**config.mk**
```make
export PLATFORM = ihp-sg13g2
export DESIGN_NAME = multi_debounce
export DESIGN_NICKNAME = d
export VERILOG_FILES = /design/src/rtl/multi_debounce_pkg.sv /design/src/rtl/debounce_ch.sv /design/src/rtl/multi_debounce.sv
export SDC_FILE = /design/constraint.sdc
export NUM_CORES = 1
export LEC_CHECK = 0
export BUFFER_PORTS_ARGS = -buffer_cell sg13g2_buf_2
export CAP_MARGIN = 0
export CORE_UTILIZATION = 62
export CTS_BUF_LIST = sg13g2_buf_16
export CTS_CLUSTER_DIAMETER = 150
export DETAILED_ROUTE_END_ITERATION = 6
export PLACE_DENSITY = 0.86
export SYNTH_ARGS = -nofsm -noshare
export SYNTH_HDL_FRONTEND = slang
export SYNTH_SLANG_ARGS = --single-unit
```
**constraint.sdc**
```tcl
create_clock -name clk -period 1.5 [get_ports clk]
set_input_delay 0.075 -clock clk [delete_from_list [all_inputs] [get_ports clk]]
set_output_delay 0.075 -clock clk [all_outputs]
set_load 0.1 [all_outputs]
```
**src/rtl/multi_debounce_pkg.sv**
```systemverilog
// Shared types and default sizing for the multi-channel switch debouncer.
package multi_debounce_pkg;

    typedef enum logic {STABLE = 1'b0, FILTER = 1'b1} db_state_e;

    localparam int DB_CHANNELS_DEF      = 4;
    localparam int DB_STABLE_CYCLES_DEF = 10;

endpackage

```
**src/rtl/debounce_ch.sv**
```systemverilog
// One debounce channel: optional 2-flop synchronizer, STABLE/FILTER FSM, counter,
// registered level and rise/fall pulses. Synchronizer enabled by MULTI_DEBOUNCE_SYNC_EN.
module debounce_ch
    import multi_debounce_pkg::*;
#(
    parameter int   STABLE_CYCLES = DB_STABLE_CYCLES_DEF,
    parameter logic RESET_VAL     = 1'b0,
    parameter int   CNT_W         = $clog2(STABLE_CYCLES + 1)
) (
    input  logic clk,
    input  logic rst,
    input  logic sw,
    output logic db,
    output logic rise,
    output logic fall,
    output logic change_nxt
);

    localparam logic [CNT_W-1:0] CNT_LAST = CNT_W'(STABLE_CYCLES - 1);

    logic s;

`ifdef MULTI_DEBOUNCE_SYNC_EN
    logic [1:0] sync_q;

    always_ff @(posedge clk) begin
        if (rst) sync_q <= {2{RESET_VAL}};
        else     sync_q <= {sync_q[0], sw};
    end

    assign s = sync_q[1];
`else
    assign s = sw;
`endif

    db_state_e        state_q, state_d;
    logic [CNT_W-1:0] cnt_q, cnt_d;
    logic             db_d, rise_d, fall_d;
    logic             done;

    // Accept the new level on the STABLE_CYCLES-th consecutive differing sample.
    assign done       = (state_q == FILTER) && (s != db) && (cnt_q == CNT_LAST);
    assign change_nxt = done;

    always_ff @(posedge clk) begin
        if (rst) begin
            state_q <= STABLE;
            cnt_q   <= '0;
            db      <= RESET_VAL;
            rise    <= 1'b0;
            fall    <= 1'b0;
        end else begin
            state_q <= state_d;
            cnt_q   <= cnt_d;
            db      <= db_d;
            rise    <= rise_d;
            fall    <= fall_d;
        end
    end

    always_comb begin
        state_d = state_q;
        cnt_d   = '0;
        case (state_q)
            STABLE: begin
                if (s != db) begin
                    state_d = FILTER;
                    cnt_d   = CNT_W'(1);
                end
            end
            FILTER: begin
                if (s == db || cnt_q == CNT_LAST) state_d = STABLE;
                else                             cnt_d   = cnt_q + CNT_W'(1);
            end
            default: state_d = STABLE;
        endcase
    end

    always_comb begin
        db_d   = done ? s : db;
        rise_d = done &  s;
        fall_d = done & ~s;
    end

endmodule

```
**src/rtl/multi_debounce.sv**
```systemverilog
// N-channel switch debouncer with per-channel rise/fall pulses and a combined change flag.
// Optional input synchronizers via MULTI_DEBOUNCE_SYNC_EN.
module multi_debounce
    import multi_debounce_pkg::*;
#(
    parameter int   CHANNELS      = DB_CHANNELS_DEF,
    parameter int   STABLE_CYCLES = DB_STABLE_CYCLES_DEF,
    parameter logic RESET_VAL     = 1'b0,
    parameter int   CNT_W         = $clog2(STABLE_CYCLES + 1)
) (
    input  logic                clk,
    input  logic                rst,
    input  logic [CHANNELS-1:0] sw_i,
    output logic [CHANNELS-1:0] db_o,
    output logic [CHANNELS-1:0] rise_o,
    output logic [CHANNELS-1:0] fall_o,
    output logic                any_change_o
);

    logic [CHANNELS-1:0] chg_nxt;

    generate
        for (genvar i = 0; i < CHANNELS; i++) begin : g_ch
            debounce_ch #(
                .STABLE_CYCLES (STABLE_CYCLES),
                .RESET_VAL     (RESET_VAL),
                .CNT_W         (CNT_W)
            ) u_ch (
                .clk        (clk),
                .rst        (rst),
                .sw         (sw_i[i]),
                .db         (db_o[i]),
                .rise       (rise_o[i]),
                .fall       (fall_o[i]),
                .change_nxt (chg_nxt[i])
            );
        end
    endgenerate

    // Registered from the channels' next-pulse terms so it lines up with rise_o/fall_o.
    always_ff @(posedge clk) begin
        if (rst) any_change_o <= 1'b0;
        else     any_change_o <= |chg_nxt;
    end

endmodule
```
==> impl_results.md, run 1 <==
- Worst reg2reg path depth: 4
- Area delta synth->final: 24.00%
- Final min period: 876.0 ps
- Share of cells above drive strength 1: 25.70%
- Maxcap violations: 0
- Crit Path Category: reg2reg
- Grt ovf: 0
- Fillcell total: 175
- DIE AREA: 10,950 um2
- Period utilization: 58.40%
- Drt first pass iters: 4
- CTS tree: built
- Core area: 4703 um2
- Detail Route Antenna Nets: 0
- Critical Path RT: 1530 ps
- Internal cell power: 0.002110 W
- Most frequent cell after synthesis: dfrbpq_1
- Detailed-route via count: 1,128
- Hpwl dp: 3.229 mm
- XOR/XNOR Fraction of Synth Area: 3.860%
- Post-CTS setup buffer count: 0
- Cell area after placement: 3284 um2
- Clock power frac: 48.6%
- P per Cell Area: 662.3 nW/um2
- Final count of hold timing violations: 0
- Hold WC Path Type: in2reg
- Max-fanout violation count: 0
- GP Congestion: 0.4943
- Slew @ Worst Pin: 226.4 ps
- Simple logic cell fraction of the synthesized area: 26.06%
- Crit path arrival time: 900 ps
- Unique cell type count in the Yosys netlist: 24
- P_sw: 0.0003604 W
- Port bufs: 18
- 1st-iter DRT viols: 48
- Largest family of logic cells by synthesized area: simple AND/OR/NAND/NOR gates
- Antenna violations before repair: 0
- Synth cell count leaders: dfrbpq_1 (33), buf_1 (12), inv_1 (12), nor2_1 (12)
- Seq pwr share: 49.2%
- Clock Sinks: 33
- Worst Setup SP: g_ch[1].u_ch.cnt_q[0]
- Leak Pwr: 90.07 nW
- Cell Rows: 18
- TritonCTS Buffers: 9
- Post-Syn Area: 3008 um2
- Sequential share of the synthesized area: 53.74%
- Status: finished, final reports clean
- Total track usage: 6.120%
- Post-CTS sizing: 0
- Maximum vdd drop: 8573 uV
- FF+latch count, synth: 33
- Starting Density: 63.97%
- Compound-gate portion of the synthesized area: 6.808%
- DRC: 0
- Largest net degree at the start of global routing: 9
- Cts hold-fix bufs: 0
- Final setup violation count: 0
- Area leader, netlist: dfrbpq_1
- Crit-path max FO: 6
- Post-DR wirelength/cell: 19.83 um
- Tap cells: 0
- Post-synthesis cell count: 159
- Root Buffer Master: buf_16
- Post-synthesis mux area share: 2.413%
- Die Wd: 104.7 um
- Die Span Y: 104.7 um
- Final slew viol count: 0
- R2r endpoint: g_ch[1].u_ch.db
- Max Clk Rate: 1.141 GHz
- NumNets Final: 215
- Area contributors post-synth: dfrbpq_1 (54%), nor4_2 (5.8%), buf_1 (2.9%)
- Main flop type after synthesis: dfrbpq_1
- Vias in the first global route: 1,226
- Setup tns final: 0 ps
- Worst-Skew Late Latency: 160 ps
- Reg2Reg Setup Slack: 620 ps
- Unrepaired setup endpoints after global routing: false
- Beginning of the worst register-to-register path: g_ch[1].u_ch.cnt_q[0]
- Yosys warnings: 1
- CP endpoint: g_ch[1].u_ch.db
- Final WL: 4.244 mm
- First-pass GRT wire length: 7.113 mm
- Clk buf depth: 2
- H-tree depth: 3
- Clk pin slew, worst setup/hold paths: 20 ps
- Routed vias/inst: 5.271
- Max_slew headroom: 90.97%
- Antenna cells: 0
- Switching portion of total power: 14.59%
- Max Clock Skew: 5.452 ps
- Avg Synthesized Cell Area: 18.92 um2
- Startpoint Class: flip-flop
- Worst Setup End Kind: flip-flop
- Synth top area share: 53.74%
- # IOs: 19
- Logic gate share of total power: 2.2%
- Final Instance Area: 3730 um2
## stage by stage
step           power (W)  std cells  worst slack (ps)  hold WS [ps]  util [%]
2_1_floorplan   0.001265        191             772.2         133.8         -
3_3_place_gp    0.001273        198             666.8         227.0     69.83
3_5_place_dp    0.001276        198             630.2         234.4     69.83
4_1_cts         0.002484        214             592.6         47.86     79.32
5_1_grt         0.002536        214             547.8         64.24     79.32
6_report        0.002471        214             624.0         71.06     79.32
## kinds of logic after synthesis
group           after synthesis
compound gates               19
xor+xnor                      8
buf+inv                      26
flops                        33
mux                           4
other cells                   1
simple gates                 68
## power groups by stage
stage	Combinational [W]	Sequential, W	Clock, W
finish	0.0000550	0.00121	0.00120
global placement	0.0000507	0.00122	0
CTS	0.0000533	0.00121	0.00122
detailed placement	0.0000528	0.00122	0
global route	0.0000618	0.00122	0.00126
floorplan	0.0000446	0.00122	0
## per-layer routing
| metal | vias up | GRT usage, % | part of all wire (%) | wire length (um) |
|---|---|---|---|---|
| Metal2 | 504 | 16.43 | 59 | 2499 |
| Metal4 | 0 | 0 | 0.78 | 33 |
| Metal3 | 8 | 9.024 | 40 | 1711 |
| Metal1 | 616 | - | - | - |
| Metal5 | - | 0 | 0 | 0 |
## placed cells by master (no fill, tap or decap), types with 6 or more instances in the layout
cell,n
and2_1,8
o21ai_1,8
tiehi,33
a22oi_1,6
nor4_2,8
buf_2,18
nand2_1,8
nand2b_1,8
buf_16,9
inv_1,19
dfrbpq_1,33
nor2_1,12
## flip-flops by register name, summed over array words and instances, names as in the netlist
signal / cells
g_ch.u_ch.fall: 4
g_ch.u_ch.state_q: 4
g_ch.u_ch.db: 4
g_ch.u_ch.rise: 4
any_change_o: 1
g_ch.u_ch.cnt_q: 16
## worst min path at each step
stage            start                 to  cells after the start
6_report       sw_i[3]  g_ch[3].u_ch.fall                      2
2_1_floorplan  sw_i[0]  g_ch[0].u_ch.fall                      1
3_3_place_gp   sw_i[2]  g_ch[2].u_ch.fall                      2
3_5_place_dp   sw_i[3]  g_ch[3].u_ch.fall                      2
4_1_cts        sw_i[3]  g_ch[3].u_ch.fall                      2
5_1_grt        sw_i[1]  g_ch[1].u_ch.fall                      2
## critical path: stages (launching register included)
cell	delay [ps]
dfrbpq_1	220
nand2_1	120
nor3_2	150
mux2_1	200
nor2_1	60
## layout make-up
class | count | area, um2 | area share (%)
tie | 33 | 239.5 | 6.420
inverter | 12 | 65.32 | 1.751
timing repair buffer | 21 | 185.1 | 4.961
sequential | 33 | 1617 | 43.34
clock buffer | 9 | 408.2 | 10.94
clock inverter | 7 | 38.10 | 1.021
multi-input combinational | 99 | 1178 | 31.57
Note: power is estimated with default switching activity, not from simulation.
==> run 2, diff against run 1 <==
CORE_UTILIZATION = 52   (was 62)
PLACE_DENSITY = 0.77   (was 0.86)
clock period = 0.8 ns   (was 1.5 ns; I/O delays follow)
==> impl_results.md, run 2 (synthesis results as in run 1) <==
- Final count of hold timing violations: 0
- Total track usage: 5.758%
- Finished Layout Cells: 247
- GP Congestion: 0.4917
- Final hold slack: 39.05 ps
- Max Clock Skew: 3.140 ps
- Worst-Skew Late Latency: 160 ps
- Grt ovf: 0
- Largest net degree at the start of global routing: 9
- Status: complete, but fails checks
- Crit Path Category: reg2reg
- Slew @ Worst Pin: 217.2 ps
- # IOs: 19
- Antenna violations before repair: 0
- DIE AREA: 12,330 um2
- Clock Sinks: 33
- CTS tree: built
- Violated checks: negative setup slack
- Hold WC Path Type: in2reg
- Crit-path max FO: 3
- Worst Setup End Kind: flip-flop
- Detailed-route via count: 1,241
- Largest Register: g_ch.u_ch.cnt_q
- P per Cell Area: 1157 nW/um2
- Most frequent cells in the layout: tiehi (33), buf_1 (29), dfrbpq_1 (28)
- Final setup violation count: 3
- Worst path slowest cell: dfrbpq_2
- Die Span Y: 111.1 um
- Leak Pwr: 118.1 nW
- Max_slew headroom: 91.34%
- DRC: 0
- Clk buf depth: 2
- Post-DR wirelength/cell: 19.54 um
- Antenna cells: 0
- CP Cell Sequence: nand2_2 -> buf_2 -> or3_1 -> buf_1 -> nor4_2
- Max FFs per register: 16
- TritonCTS Buffers: 9
- Vias in the first global route: 1,269
- Startpoint Class: flip-flop
- Drt first pass iters: 4
- H-tree depth: 3
- Cell Rows: 19
- Clk pin slew, worst setup/hold paths: 20 ps
- Port bufs: 18
- Share of cells above drive strength 1: 31.58%
- Cts hold-fix bufs: 0
- Starting Density: 55.58%
- CP peak stage delay: 190 ps
- Detail Route Antenna Nets: 0
- First-pass GRT wire length: 7.682 mm
- Unrepaired setup endpoints after global routing: true
- Maximum vdd drop: 19,500 uV
- Hpwl dp: 3.503 mm
- Final WL: 4.827 mm
- Max-fanout violation count: 0
- Routed vias/inst: 5.024
- NumNets Final: 248
- Die Wd: 111.1 um
- Fillcell total: 216
- Commonest non-fill, non-tap cell in the layout: tiehi
- Period utilization: 101.8%
- Crit path arrival time: 830 ps
- Worst setup margin: -14.19 ps
- Tap cells: 0
- Area delta synth->final: 34.68%
- Core area: 5412 um2
- Maxcap violations: 0
- Critical Path RT: 820 ps
- DP Cell Count: 212
- Root Buffer Master: buf_16
- Final min period: 814.2 ps
- Max Clk Rate: 1.228 GHz
- Final slew viol count: 0
- 1st-iter DRT viols: 43
## run 2: power breakdown
group / total, W / internal [W] / switching, W
clock: 0.00227 / 0.00166 / 0.000616
combinational: 0.000139 / 0.0000575 / 0.0000818
sequential: 0.00228 / 0.00226 / 0.0000119
total: 0.00469 / 0.00398 / 0.000710
## run 2: stage by stage
stage	instance area, um2	TNS [ps]	util (%)	power, W	worst slack (ps)
6_report	4052	-36.74	74.86	0.004688	-14.19
5_1_grt	4052	-762.1	74.86	0.004812	-79.91
4_1_cts	3892	-12.83	71.91	0.004691	-12.83
3_5_place_dp	3409	-36.47	62.99	0.002407	-13.73
3_3_place_gp	3409	-4.022	62.99	0.002400	-4.022
2_1_floorplan	3241	0	-	0.002373	72.17
## run 2: worst paths after layout
| kind | startpoint | end | slack [ps] | depth (start not counted) |
|---|---|---|---|---|
| setup reg to reg | g_ch[1].u_ch.cnt_q[0] | g_ch[1].u_ch.fall | -10 | 5 |
| hold / removal | sw_i[1] | g_ch[1].u_ch.fall | 40 | 2 |
| hold reg to reg | g_ch[2].u_ch.state_q | g_ch[2].u_ch.cnt_q[1] | 300 | 2 |
| setup / recovery | g_ch[1].u_ch.cnt_q[0] | g_ch[1].u_ch.fall | -10 | 5 |
## run 2: final cells by class
cell class	instances	area [um2]	share of cell area, %
Inverter	12	65.32	1.612
Tie cell	33	239.5	5.911
Sequential cell	33	1626	40.13
Clock buffer	9	408.2	10.08
Multi-Input combinational cell	99	1217	30.05
Clock inverter	7	38.10	0.9404
Timing Repair Buffer	54	457.2	11.29
## run 2: worst max-delay path, delay by kind of cell (launching register included)
family                 cells  cell delay, ps
buffers and inverters      2             170
AND/OR/NAND/NOR            3             330
flip-flops                 1             190
## run 2: layer usage
layer   part of all wire (%)  wire length [um]  global-route usage, %  vias to the layer above
Metal5                     0                 0                      0                        -
Metal3                    42              2028                  8.738                       25
Metal1                     -                 -                      -                      680
Metal4                   2.8               133                 0.3124                        0
Metal2                    55              2664                  14.80                      536
## run 2: timing repair
item,CTS,global route
cloned,0,0
setup endpoints to repair,8,23
pin swaps,4,18
setup buffers,5,14
resized for setup,0,21
==> run 3, diff against run 2 <==
CORE_UTILIZATION = 50   (was 52)
PLACE_DENSITY = 0.74   (was 0.77)
==> impl_results.md, run 3 (synthesis results as in run 1) <==
- Max FFs per register: 16
- Root Buffer Master: buf_16
- Cell Rows: 20
- Seq pwr share: 48.9%
- Final WL: 4.662 mm
- Final count of hold timing violations: 0
- DIE AREA: 12,670 um2
- Area delta synth->final: 32.45%
- Die Span Y: 112.6 um
- Starting Density: 51.49%
- Antenna violations before repair: 0
- Slew @ Worst Pin: 218.1 ps
- Hpwl dp: 3.579 mm
- Grt Metal3 use: 7.310%
- Vias in the first global route: 1,201
- P_sw: 0.0006846 W
- Crit-path max FO: 3
- Worst path slowest cell: mux2_1
- Critical Path RT: 840 ps
- Final min period: 791.7 ps
- Crit Path Category: reg2reg
- Max Clock Skew: 2.743 ps
- Max-fanout violation count: 0
- CTS tree: built
- P per Cell Area: 1170 nW/um2
- Max Clk Rate: 1.263 GHz
- Grt ovf: 0
- Clk pin slew, worst setup/hold paths: 20 ps
- Hold WC Path Type: in2reg
- Worst-Skew Late Latency: 160 ps
- Core area: 5842 um2
- Internal cell power: 0.003975 W
- Metal4 global-route usage: 0%
- Share of cells above drive strength 1: 30.83%
- Startpoint Class: flip-flop
- CP Cell Sequence: nand2b_2 -> nor3_2 -> mux2_1 -> nor2_2
- DRC: 0
- TritonCTS Buffers: 9
- 1st-iter DRT viols: 41
- Cell area after placement: 3386 um2
- Switching portion of total power: 14.69%
- Routed vias/inst: 5.042
- Final slew viol count: 0
- Detailed-route via count: 1,210
- GRT busiest layer: Metal2
- Period utilization: 98.97%
- Routing usage on Metal2: 15.39%
- Worst Setup End Kind: flip-flop
- Crit path arrival time: 830 ps
- WL Metal4: 126 um
- Leak Pwr: 141.9 nW
- Unrepaired setup endpoints after global routing: true
- Clock Sinks: 33
- Pre-CTS setup slack: -14.34 ps
- Clk buf depth: 2
- Most frequent cells in the layout: tiehi (33), dfrbpq_1 (29), buf_2 (23), buf_1 (23), inv_1 (19)
- Clock power frac: 48.3%
- DRT Metal2 WL: 2.826 mm
- Cell family with most CP delay: simple AND/OR/NAND/NOR gates
- Largest Register: g_ch.u_ch.cnt_q
- NumNets Final: 241
- Maximum vdd drop: 6340 uV
- CP peak stage delay: 200 ps
- GP Congestion: 0.4686
- Commonest non-fill, non-tap cell in the layout: tiehi
- Fillcell total: 290
- Max_slew headroom: 91.30%
- Antenna cells: 0
- Maxcap violations: 0
- Drt first pass iters: 4
- Setup tns final: 0 ps
- Total track usage: 5.421%
- Die Wd: 112.6 um
- Post-DR wirelength/cell: 19.43 um
- Largest net degree at the start of global routing: 9
- Final Instance Area: 3984 um2
- Port bufs: 18
- Final setup violation count: 0
- Tap cells: 0
- H-tree depth: 3
- Buffer and inverter count on the worst path: 0
- First-pass GRT wire length: 7.236 mm
- Status: finished, final reports clean
- Logic gate share of total power: 2.8%
- Worst setup margin: 8.263 ps
- # IOs: 19
- Metal3 Wirelength: 1.710 mm
- Detail Route Antenna Nets: 0
-- run 3: per-layer routing --
| metal | share of wire (%) | vias up |
|---|---|---|
| Metal1 | - | 672 |
| Metal2 | 61 | 514 |
| Metal3 | 37 | 24 |
| Metal4 | 2.7 | 0 |
| Metal5 | 0 | - |
-- run 3: layout make-up --
cell class                 count  area [um2]  share of cell area, %
timing repair buffer          47       399.2                  10.02
tie                           33       239.5                  6.011
inverter                      12       65.32                  1.639
multi-input combinational     99        1210                  30.37
clock buffer                   9       408.2                  10.25
sequential                    33        1624                  40.76
clock inverter                 7       38.10                 0.9563
-- run 3: worst register-to-register path, delay by kind of cell, from the launching register on --
| kind | cells | stage delay (ps) |
|---|---|---|
| DFF | 1 | 170 |
| muxes | 1 | 200 |
| and+or+nand+nor | 3 | 300 |
-- run 3: timing repair --
item / CTS / global route
setup buffers: 5 / 8
cloned: 0 / 0
pin swaps: 5 / 16
resized for setup: 4 / 16
setup endpoints to repair: 7 / 19
hold buffers: 0 / 0
-- run 3: path summary, 6_finish.rpt --
check / startpoint / end / slack [ps] / depth (start not counted)
setup / recovery: g_ch[2].u_ch.cnt_q[2] / g_ch[2].u_ch.db / 8 / 4
hold / removal: sw_i[3] / g_ch[3].u_ch.fall / 30 / 2
setup reg to reg: g_ch[2].u_ch.cnt_q[2] / g_ch[2].u_ch.db / 8 / 4
hold reg to reg: g_ch[1].u_ch.state_q / g_ch[1].u_ch.cnt_q[1] / 300 / 2
-- run 3: through the flow --
| stage | utilization [%] | hold slack (ps) | total power, W | cells |
|---|---|---|---|---|
| 6_report | 68.20 | 31.97 | 0.004660 | 240 |
| 3_5_place_dp | 57.95 | 191.7 | 0.002402 | 212 |
| 4_1_cts | 66.43 | 23.84 | 0.004680 | 233 |
| 3_3_place_gp | 57.95 | 190.9 | 0.002396 | 212 |
| 2_1_floorplan | - | 98.77 | 0.002373 | 191 |
| 5_1_grt | 68.20 | 19.39 | 0.004796 | 240 |
-- run 3: power by group through the flow --
stage                logic, W  registers (W)  clock network [W]
floorplan           0.0000837        0.00229                  0
global placement     0.000110        0.00229                  0
detailed placement   0.000115        0.00229                  0
CTS                  0.000117        0.00227            0.00229
global route         0.000145        0.00228            0.00237
finish               0.000132        0.00228            0.00225
